`src/rtl/vram_arbiter.sv`:
```
// vram_arbiter: shares one synchronous single-port RAM between a video reader and a CPU.
// Video reads have absolute priority and are serviced the same cycle as vid_rd; the CPU
// is stalled through cpu_wait until its access completes.
// Ports: clk_pixel/nreset (clock, async active-low reset); vid_addr/vid_rd/vid_dout (video
// read port); cpu_addr/cpu_rd/cpu_wr/cpu_din/cpu_dout/cpu_wait (CPU port);
// ram_addr/ram_we/ram_wdata/ram_dout (RAM port, 1-cycle read latency).
module vram_arbiter #(
    parameter int ADDR_WIDTH = 16,
    parameter int DATA_WIDTH = 8
) (
    input  logic                  clk_pixel,
    input  logic                  nreset,
    input  logic [ADDR_WIDTH-1:0] vid_addr,
    input  logic                  vid_rd,
    output logic [DATA_WIDTH-1:0] vid_dout,
    input  logic [ADDR_WIDTH-1:0] cpu_addr,
    input  logic                  cpu_rd,
    input  logic                  cpu_wr,
    input  logic [DATA_WIDTH-1:0] cpu_din,
    output logic [DATA_WIDTH-1:0] cpu_dout,
    output logic                  cpu_wait,
    output logic [ADDR_WIDTH-1:0] ram_addr,
    output logic                  ram_we,
    output logic [DATA_WIDTH-1:0] ram_wdata,
    input  logic [DATA_WIDTH-1:0] ram_dout
);
    localparam logic [1:0] S_IDLE   = 2'd0;
    localparam logic [1:0] S_CPU_RD = 2'd1;
    localparam logic [1:0] S_ACK    = 2'd2;
    logic [1:0]            r_state;
    logic                  r_vid_pend;
    logic [DATA_WIDTH-1:0] r_vid_hold;
    logic [DATA_WIDTH-1:0] r_cpu_dout;
    logic                  w_cpu_slot;
    logic                  w_issue_wr;
    logic                  w_issue_rd;
    // The CPU may only start an access from IDLE in a cycle the video port leaves free.
    assign w_cpu_slot = (r_state == S_IDLE) & ~vid_rd;
    assign w_issue_wr = w_cpu_slot & cpu_wr;
    assign w_issue_rd = w_cpu_slot & cpu_rd & ~cpu_wr;
    assign ram_addr   = vid_rd ? vid_addr : cpu_addr;
    // Gating with nreset keeps a write issued in the reset cycle from reaching the RAM.
    assign ram_we     = w_issue_wr & nreset;
    assign ram_wdata  = cpu_din;
    assign vid_dout   = r_vid_pend ? ram_dout : r_vid_hold;
    assign cpu_dout   = r_cpu_dout;
    assign cpu_wait   = (cpu_rd | cpu_wr) & (r_state != S_ACK);
    always_ff @(posedge clk_pixel or negedge nreset) begin
        if (!nreset) begin
            r_state    <= S_IDLE;
            r_vid_pend <= 1'b0;
            r_vid_hold <= '0;
            r_cpu_dout <= '0;
        end else begin
            r_vid_pend <= vid_rd;
            if (r_vid_pend) r_vid_hold <= ram_dout;
            if (r_state == S_CPU_RD) r_cpu_dout <= ram_dout;
            r_state <= w_issue_wr ? S_ACK :
                       w_issue_rd ? S_CPU_RD :
                       (r_state == S_CPU_RD) ? S_ACK : S_IDLE;
        end
    end
endmodule

```
`config.mk`:
```
export PLATFORM = asap7
export DESIGN_NAME = vram_arbiter
export DESIGN_NICKNAME = d
export VERILOG_FILES = /design/src/rtl/vram_arbiter.sv
export SDC_FILE = /design/constraint.sdc
export NUM_CORES = 1
export LEC_CHECK = 0
export BUFFER_PORTS_ARGS = -buffer_cell BUFx2_ASAP7_75t_R
export CAP_MARGIN = 10
export CORE_ASPECT_RATIO = 0.7
export CORE_UTILIZATION = 44
export CORNER = BC
export DETAILED_ROUTE_END_ITERATION = 7
export GPL_ROUTABILITY_DRIVEN = 0
export PLACE_DENSITY_LB_ADDON = 0.05
export SETUP_SLACK_MARGIN = 20.0
export SLEW_MARGIN = 20
export SYNTH_ARGS = -nofsm -noshare
export SYNTH_HDL_FRONTEND = slang
export SYNTH_SLANG_ARGS = --single-unit
export TNS_END_PERCENT = 50
```
`constraint.sdc`:
```
# times in ps, capacitances in fF
create_clock -name clk_pixel -period 212 [get_ports clk_pixel]
set_clock_uncertainty 5 [all_clocks]
set_input_delay 31.8 -clock clk_pixel [delete_from_list [all_inputs] [get_ports clk_pixel]]
set_output_delay 31.8 -clock clk_pixel [all_outputs]
set_load 0.5 [all_outputs]
```
# Word-level counts from Yosys, hierarchy flattened
# Cells that the tools add are included.
[word_totals]
regBits = 19
output_inout_bits = 42
elab_cells = 21
input_bits = 53
[op_classes]
n_mux = 5
eq_ne = 2
n_reduce_logical = 1
bitwise_logic = 9
[op_table]
columns = ["operator", "n"]
rows = [
  ["16-bit 2-to-1 mux", 1],
  ["8-bit 2-to-1 mux", 1],
  ["1-bit AND", 6],
  ["2-bit 2-to-1 mux", 3],
  ["2-bit by 1-bit == test with 1-bit output (second input constant)", 1],
  ["2-bit logical NOT", 1],
  ["2-bit != test (second input constant)", 1],
  ["1-bit inverter", 2],
  ["1-bit OR", 1],
]

# Depth between registers and ports, before layout
# Gate-level depths: netlist (run 1).
[depth]
ltp_word = 6
mapped_depth = 4
mapped_depth_nobuf = 3

# Least setup slack after synthesis (run 1)
# OpenSTA, ideal clock, no wires.
[synth_path]
path_type = "register to output"
start = "register r_vid_pend"
end = "output port vid_dout[0]"
arrival_time_ps = 94.4
stages_incl_launch_ff = 4
path_slack_ps = 80.8
path_buffers = 1
required_time_ps = 175.2
cell_sequence = "DFFASRHQNx1 -> BUFx2 -> NAND2x1 -> OA21x2"
[synth_between]
elab_chain_len = 1
[synth_rtl]
columns = ["item", "line_no", "rtl"]
rows = [
  ["from (decl)", "31", "logic r_vid_pend;"],
  ["from (signal assigned)", "55", "r_vid_pend <= vid_rd;"],
  ["8-bit 2-to-1 mux", "n/a", ""],
  ["to (decl)", "15", "output logic [DATA_WIDTH-1:0] vid_dout,"],
]
# Every way passes these cells.

# Worst setup path in the final report (run 1)
[layout_path]
start = "register r_vid_pend"
end = "output port vid_dout[7]"
# Same word-level chain as after synthesis.

==> run_results.csv, run 1 <==
group,metric,value,unit
outcome,outcome,"completed",
logic_synthesis,synth_top_area_frac,0.468,
clock_tree,clk_pin_slew,23,ps
setup_path,startpoint_type,"flip-flop",
logic_synthesis,async_flop_share,1.00,
floorplanning,core-area,34.1,sq um
floorplanning,die_y,6.95,um
setup_path,crit_type,"flip-flop to output port",
drt,via_per_inst,5.73,
floorplanning,start_util,0.451,
power,cellPowerDensity,15200,mW/mm^2
grt,grt_pass1_wl,595,um
timing,holdWs,3.35,ps
placement,io_buffers,78,
grt,grt_max_degree,20,
logic_synthesis,synth_area,15.4,sq um
cells_and_area,drive_gt1_frac,0.556,
logic_synthesis,syn_avg_cell_area,0.133,sq um
timing,grt_setup_unrepaired,"true",
clock_tree,clk_latency,33,ps
setup_path,r2r_start,"r_state[0]",
grt,grt_overflow_total,0,
drt,num_vias,1392,
setup_path,cp_max_fo,6,
clock_tree,cts_max_level,1,
placement,hpwl,302,um
clock_tree,ctsRootBufferMaster,"BUFx2",
logic_synthesis,ys_seq_elements,19,
power,finalPower,0.000341,W
logic_synthesis,synth_most_common_cell,"AO21x1",
setup_path,cp-end-kind,"output port",
worst_hold_path,hp-class,"input pin to asynchronous set/reset pin",
drt,drtIter0Drc,5,
floorplanning,io_pins,95,
floorplanning,dieArea,63.0,sq um
clock_tree,cts_setup_buffers,0,
clock_tree,clk_path_buf_depth,2,
clock_tree,cts_tree,"built",
drt,avgRoutedWirePerCell,1.49,um
timing,setup_violations,0,
cells_and_area,layout.nets,261,
logic_synthesis,syn_inst,116,
drt,ant_nets,0,
logic_synthesis,yosysWarnings,1,
logic_synthesis,synthTopCellsByArea,"DFFASRHQNx1 (47%), AO21x1 (14%), AND2x2 (9.7%), NAND2x1 (5.1%), BUFx2 (4.7%)",
setup_path,arrival,151,ps
drt,wirelength,362,um
power,irDropWorstVdd,3.21,mV
timing,slew_viol_final,0,
timing,tightest_slew,59.7,ps
floorplanning,die_w,9.07,um
drt,dr.pass1.iters,2,
timing,fin_crit,188,ps
timing,fin_crit_sh,0.885,
clock_tree,clkSinkCount,19,
timing,fmax,5330,MHz
cells_and_area,syn2layout_area_growth,46.2,%
cells_and_area,antenna_cells,0,
timing,slew_headroom,0.813,
power,power_leakage,11.1,nW
job,maxCapViolations,0,
logic_synthesis,yosysTopAreaCell,"DFFASRHQNx1",
drt,drc,0,
logic_synthesis,synth_cell_types,16,
setup_path,rrSetupSlack,58,ps
timing,hold_viol,0,
grt,grt_pass1_vias,1513,
grt,grt_use_total,0.0741,
setup_path,critical_path_required,175,ps
setup_path,reg2reg_to,"cpu_dout[7]",
clock_tree,cts_buffers,3,
logic_synthesis,synthFlopType,"DFFASRHQNx1",
cells_and_area,n_fill_cell,199,
logic_synthesis,synth_commonest_cells,"AO21x1 (24), DFFASRHQNx1 (19), AND2x2 (17)",
floorplanning,fp-row-count,18,
setup_path,reg2reg_depth,3,
timing,fin_setup_tns,0,ps
logic_synthesis,ys_seq_area_frac,0.468,
==> registers in the layout (all words and copies together), names as in the netlist <==
signal,count
cpu_dout,8
r_state,2
r_vid_hold,8
r_vid_pend,1
==> cell type report <==
type | instances | area (sq um) | share of cell area
multi-input cells | 71 | 6.50 | 0.289
repair buffers | 82 | 6.02 | 0.268
clock buffers | 4 | 0.292 | 0.0130
well taps | 36 | 1.05 | 0.0467
inverters | 12 | 0.583 | 0.0259
tie cells | 19 | 0.831 | 0.0370
flip-flops and latches | 19 | 7.20 | 0.320
==> power by group <==
group	total [W]	switching (W)	internal, W
clock	0.0000670	0.0000417	0.0000253
sequential	0.000146	0.00000741	0.000138
combinational	0.000129	0.0000528	0.0000760
==> through the flow <==
stage	instances	worst slack, ps	instance area [sq um]	utilization
detailed placement	238	36.2	22.1	0.648
global route	243	16.9	22.5	0.659
finish	243	24.5	22.5	0.659
CTS	242	23.3	22.4	0.657
global placement	238	37.5	22.1	0.648
floorplan	134	80.8	16.2	-
==> kinds of logic (layout without fill, tap and decap cells) <==
logic type	after synthesis	count (layout)	share of synthesized area
AO/OA/AOI/OAI	36	36	0.222
buffers and inverters	25	98	0.106
flip-flops	19	19	0.468
other	1	19	0.00284
AND/OR/NAND/NOR	35	35	0.201
==> cell usage in the layout, fill, tap and decap left out <==
cell,instances
AO21x1,24
NAND2x1,9
DFFASRHQNx1,19
OAI21x1,3
INVx5,1
OA21x2,7
TIEHIx1,19
INVx1,11
AND2x2,17
AND3x2,2
OA22x2,1
AO21x2,1
AND3x1,7
BUFx3,3
BUFx2,83
==> timing repair <==
action / in CTS / in global routing
gates resized for setup: 0 / 0
endpoints found under the hold margin: 0 / 1
hold buffers: 0 / 1
setup endpoints to repair: 0 / 5
==> worst max-delay path by stage <==
stage | from | to
5_1_grt | r_vid_pend | vid_dout[7]
3_5_place_dp | vid_rd | ram_we
6_report | r_vid_pend | vid_dout[7]
3_3_place_gp | vid_rd | ram_we
2_1_floorplan | r_vid_pend | vid_dout[0]
4_1_cts | r_vid_pend | vid_dout[7]
==> layer usage <==
| metal | vias to the layer above | track usage | share of wire | wire length, um |
|---|---|---|---|---|
| M1 | 530 | - | - | - |
| M2 | 672 | 0.136 | 0.30 | 110 |
| M3 | 123 | 0.137 | 0.43 | 156 |
| M4 | 67 | 0.0520 | 0.13 | 47 |
| M5 | 0 | 0.0466 | 0.13 | 47 |
| M6 | 0 | 0 | 0 | 0 |
| M7 | - | 0 | 0 | 0 |
==> critical path, cell delays in order, from the launching register on <==
cell         delay (ps)
DFFASRHQNx1          46
INVx1                23
NAND2x1              19
OAI21x1              12
BUFx2                16
(Power assumes the default switching activity.)
==> run 2: changes to the inputs <==
CORE_UTILIZATION = 30   (was 44)
==> run_results.csv, run 2 (synthesized netlist as in run 1, its figures left out) <==
group,metric,value,unit
job,maxCapViolations,0,
floorplanning,die_y,7.99,um
clock_tree,ctsRootBufferMaster,"BUFx2",
setup_path,arrival,155,ps
drt,dr.pass1.iters,2,
setup_path,cp-end-kind,"output port",
timing,fin_crit_sh,0.902,
timing,fin_crit,191,ps
grt,grt_overflow_total,0,
floorplanning,io_pins,95,
drt,ant_nets,0,
clock_tree,clk_path_buf_depth,2,
floorplanning,fp-row-count,21,
drt,num_vias,1357,
drt,avgRoutedWirePerCell,1.56,um
clock_tree,clk_latency,34,ps
clock_tree,clkSinkCount,19,
power,power_leakage,11.3,nW
timing,fin_setup_tns,0,ps
clock_tree,cts_setup_buffers,0,
timing,grt_setup_unrepaired,"true",
drt,via_per_inst,5.43,
setup_path,critical_path_required,175,ps
grt,grt_pass1_vias,1533,
clock_tree,cts_tree,"built",
clock_tree,clk_pin_slew,26,ps
placement,hpwl,329,um
drt,wirelength,390,um
grt,grt_use_total,0.0587,
cells_and_area,fin_cells,250,
cells_and_area,final_common_cell,"BUFx2",
cells_and_area,drive_gt1_frac,0.563,
floorplanning,start_util,0.318,
outcome,outcome,"completed",
worst_hold_path,hp-class,"input pin to flip-flop",
floorplanning,core-area,48.4,sq um
timing,worst_slack,20.7,ps
placement,dp.cells,245,
drt,drc,0,
cells_and_area,layout.nets,262,
timing,fmax,5230,MHz
grt,grt_pass1_wl,648,um
drt,drtIter0Drc,12,
cells_and_area,final_cell_mix,"BUFx2 (82), AO21x1 (24), DFFASRHQNx1 (19), TIEHIx1 (19), AND2x2 (17)",
timing,setup_violations,0,
cells_and_area,antenna_cells,0,
clock_tree,cts_max_level,1,
power,irDropWorstVdd,3.84,mV
timing,slew_headroom,0.814,
timing,hold_viol,0,
floorplanning,die_w,10.6,um
floorplanning,dieArea,84.4,sq um
setup_path,cp_max_fo,10,
grt,grt_max_degree,20,
timing,slew_viol_final,0,
setup_path,startpoint_type,"flip-flop",
clock_tree,cts_buffers,3,
setup_path,crit_type,"flip-flop to output port",
timing,tightest_slew,59.4,ps
power,cellPowerDensity,16100,mW/mm^2
placement,io_buffers,78,
placement,post-place-ws,41.7,ps
cells_and_area,syn2layout_area_growth,49.0,%
## run 2: layout make-up
cell class / count / area [sq um]
clock buffers: 4 / 0.452
fillers: 288 / 25.5
inverters: 12 / 0.598
multi-input cells: 71 / 6.50
flip-flops and latches: 19 / 7.20
well taps: 42 / 1.22
tie cells: 19 / 0.831
repair buffers: 83 / 6.11
## run 2: worst paths after layout
kind | endpoint | cells after the start | start | slack (ps)
setup / recovery | vid_dout[2] | 4 | r_vid_pend | 21
hold / removal | r_vid_hold[5] | 3 | ram_dout[5] | 3
setup reg to reg | cpu_dout[7] | 3 | r_state[0] | 61
hold reg to reg | r_vid_hold[4] | 1 | r_vid_hold[4] | 31
max in group asynchronous | cpu_dout[0] | 2 | nreset | 185
min in group asynchronous | r_vid_hold[2] | 2 | nreset | 5
## run 2: power breakdown
part | leakage, nW | total, W | internal, W | switching, W
Clock | 0.359 | 0.0000950 | 0.0000511 | 0.0000440
Combinational | 8.77 | 0.000129 | 0.0000765 | 0.0000528
Sequential | 2.21 | 0.000146 | 0.000138 | 0.00000740
## run 2: worst max-delay path, cell delays in order, from the launching register on
cell         delay, ps
DFFASRHQNx1         50
BUFx3               25
NAND2x1             13
OA21x2              18
BUFx2               13
## run 2: what timing repair did
action | CTS | global route
hold buffers | 0 | 1
setup endpoints to repair | 0 | 7
resized for setup | 0 | 1
hold endpoints to repair | 0 | 1
## run 2: per-stage QoR
stage	power, W	cell area, sq um	util	hold WS, ps
6_report	0.000370	22.9	0.474	2.69
3_3_place_gp	0.000279	22.4	0.463	31.3
2_1_floorplan	0.000219	16.2	-	9.90
5_1_grt	0.000385	22.9	0.474	2.40
3_5_place_dp	0.000280	22.4	0.463	31.4
4_1_cts	0.000373	22.8	0.472	0.595
## run 2: layer usage
metal	vias up	track usage	wire [um]
M7	-	0	0
M3	114	0.103	158
M5	0	0.0395	47
M4	56	0.0429	50
M1	532	-	-
M6	0	0	0
M2	655	0.108	133
==> run 3: changes to the inputs <==
ABC_AREA = 0   (was not set)
REMOVE_ABC_BUFFERS = 1   (was not set)
==> run_results.csv, run 3 (synthesized netlist as in run 1, its figures left out) <==
group,metric,value,unit
outcome,outcome,"completed",
cells_and_area,seqCellArea,7.20,sq um
grt,grt_overflow_total,0,
power,pwr-share-clk,0.252,
cells_and_area,antenna_cells,0,
grt,use_m2,0.103,
timing,tightest_slew,60.6,ps
clock_tree,ctsRootBufferMaster,"BUFx2",
timing,holdWs,1.88,ps
power,intPower,0.000265,W
power,switching_share,0.276,
timing,hold_viol,0,
worst_hold_path,whs_path_depth,2,
clock_tree,clkSinkCount,19,
floorplanning,fp-row-count,21,
grt,grt_use_total,0.0568,
setup_path,startpoint_type,"flip-flop",
drt,dr.pass1.iters,3,
drt,avgRoutedWirePerCell,1.54,um
setup_path,crit_type,"flip-flop to output port",
cells_and_area,final_util,0.470,
clock_tree,clk_pin_slew,23,ps
power,p_comb_frac,0.348,
timing,fin_setup_tns,0,ps
worst_hold_path,hold_path_startpoint,"cpu_rd",
clock_tree,cts_buffers,3,
timing,slew_headroom,0.811,
timing,slew_viol_final,0,
clock_tree,hold_buffers,0,
grt,grtUsagem4,0.0424,
floorplanning,start_util,0.318,
cells_and_area,final_cell_mix,"BUFx2 (81), AO21x1 (24), DFFASRHQNx1 (19), TIEHIx1 (19), AND2x2 (17)",
grt,grt_pass1_wl,618,um
clock_tree,cts_tree,"built",
cells_and_area,n_fill_cell,287,
worst_hold_path,hp-class,"input pin to flip-flop",
drt,ant_nets,0,
timing,fmax,5280,MHz
drt,wirelength,382,um
timing,setup_violations,0,
setup_path,crit_start,"r_vid_pend",
cells_and_area,syn2layout_area_growth,48.0,%
power,seqPwrFrac,0.400,
power,finalPower,0.000366,W
floorplanning,core-area,48.4,sq um
setup_path,reg2reg_depth,3,
grt,top_usage_layer,"M2",
clock_tree,clk_path_buf_depth,2,
power,cellPowerDensity,16100,mW/mm^2
grt,grt_pass1_vias,1460,
setup_path,critical_path_required,175,ps
placement,io_buffers,78,
drt,drc,0,
timing,fin_crit_sh,0.893,
timing,grt_setup_unrepaired,"true",
setup_path,arrival,152,ps
power,power_leakage,11.2,nW
setup_path,cp_max_fo,10,
drt,via_per_inst,5.47,
cells_and_area,multi_input_area,6.50,sq um
grt,use_m3,0.0952,
setup_path,cp-end-kind,"output port",
floorplanning,die_w,10.6,um
floorplanning,io_pins,95,
drt,drtIter0Drc,3,
timing,fin_crit,189,ps
power,power.switching,0.000101,W
setup_path,r2r_start,"r_state[0]",
drt,num_vias,1356,
grt,grt_max_degree,20,
power,irDropWorstVdd,4.12,mV
clock_tree,clk_latency,33,ps
floorplanning,die_y,7.99,um
clock_tree,cts_max_level,1,
setup_path,reg2reg_to,"cpu_dout[7]",
cells_and_area,drive_gt1_frac,0.558,
floorplanning,dieArea,84.4,sq um
cells_and_area,layout.nets,260,
setup_path,rrSetupSlack,57,ps
worst_hold_path,min_delay_worst_endpoint,"r_state[0]",
placement,hpwl,327,um
job,maxCapViolations,0,
cells_and_area,final_common_cell,"BUFx2",
## run 3: cell types whose count changed in the layout (fill, tap and decap cells not counted), sizes merged
cell	previous run	this run
BUF	87	85
## run 3: area by class of cell
class	count	share of cell area
Multi-Input combinational cell	71	0.286
Sequential cell	19	0.316
Tap cell	42	0.0538
Inverter	12	0.0263
Clock buffer	4	0.0199
Timing Repair Buffer	81	0.261
Tie cell	19	0.0365
## run 3: routing by layer
| metal | routed length (um) | share of wire |
|---|---|---|
| M7 | 0 | 0 |
| M6 | 3 | 0.0079 |
| M5 | 51 | 0.13 |
| M4 | 50 | 0.13 |
| M3 | 148 | 0.39 |
| M2 | 129 | 0.34 |
## run 3: critical path, stage by stage, from the launching register on
cell	delay (ps)
DFFASRHQNx1	49
BUFx3	25
NAND2x1	13
OA21x2	18
BUFx2	13
## run 3: power groups by stage
stage | combinational (W) | sequential (W) | clock [W]
6_report | 0.000127 | 0.000147 | 0.0000921
5_1_grt | 0.000135 | 0.000148 | 0.0000976
4_1_cts | 0.000129 | 0.000147 | 0.0000941
3_5_place_dp | 0.000129 | 0.000150 | 0
3_3_place_gp | 0.000128 | 0.000150 | 0
2_1_floorplan | 0.0000612 | 0.000151 | 0
## run 3: stage by stage
stage	worst slack [ps]	instance area, sq um	cells
floorplan	45.8	15.1	121
global placement	37.0	22.3	244
detailed placement	36.1	22.3	244
CTS	22.3	22.7	248
global route	16.4	22.8	248
finish	22.7	22.8	248
## run 3: worst max-delay path by stage
stage | to | slack [ps] | cells after the start
CTS | vid_dout[7] | 22 | 4
floorplan | vid_dout[5] | 46 | 3
finish | vid_dout[0] | 23 | 4
global route | vid_dout[0] | 16 | 4
global placement | ram_we | 37 | 5
detailed placement | ram_we | 36 | 5
## run 3: what timing repair did
action,CTS,global route
endpoints found under the setup margin,0,3
resized for setup,0,1
setup buffers,0,0
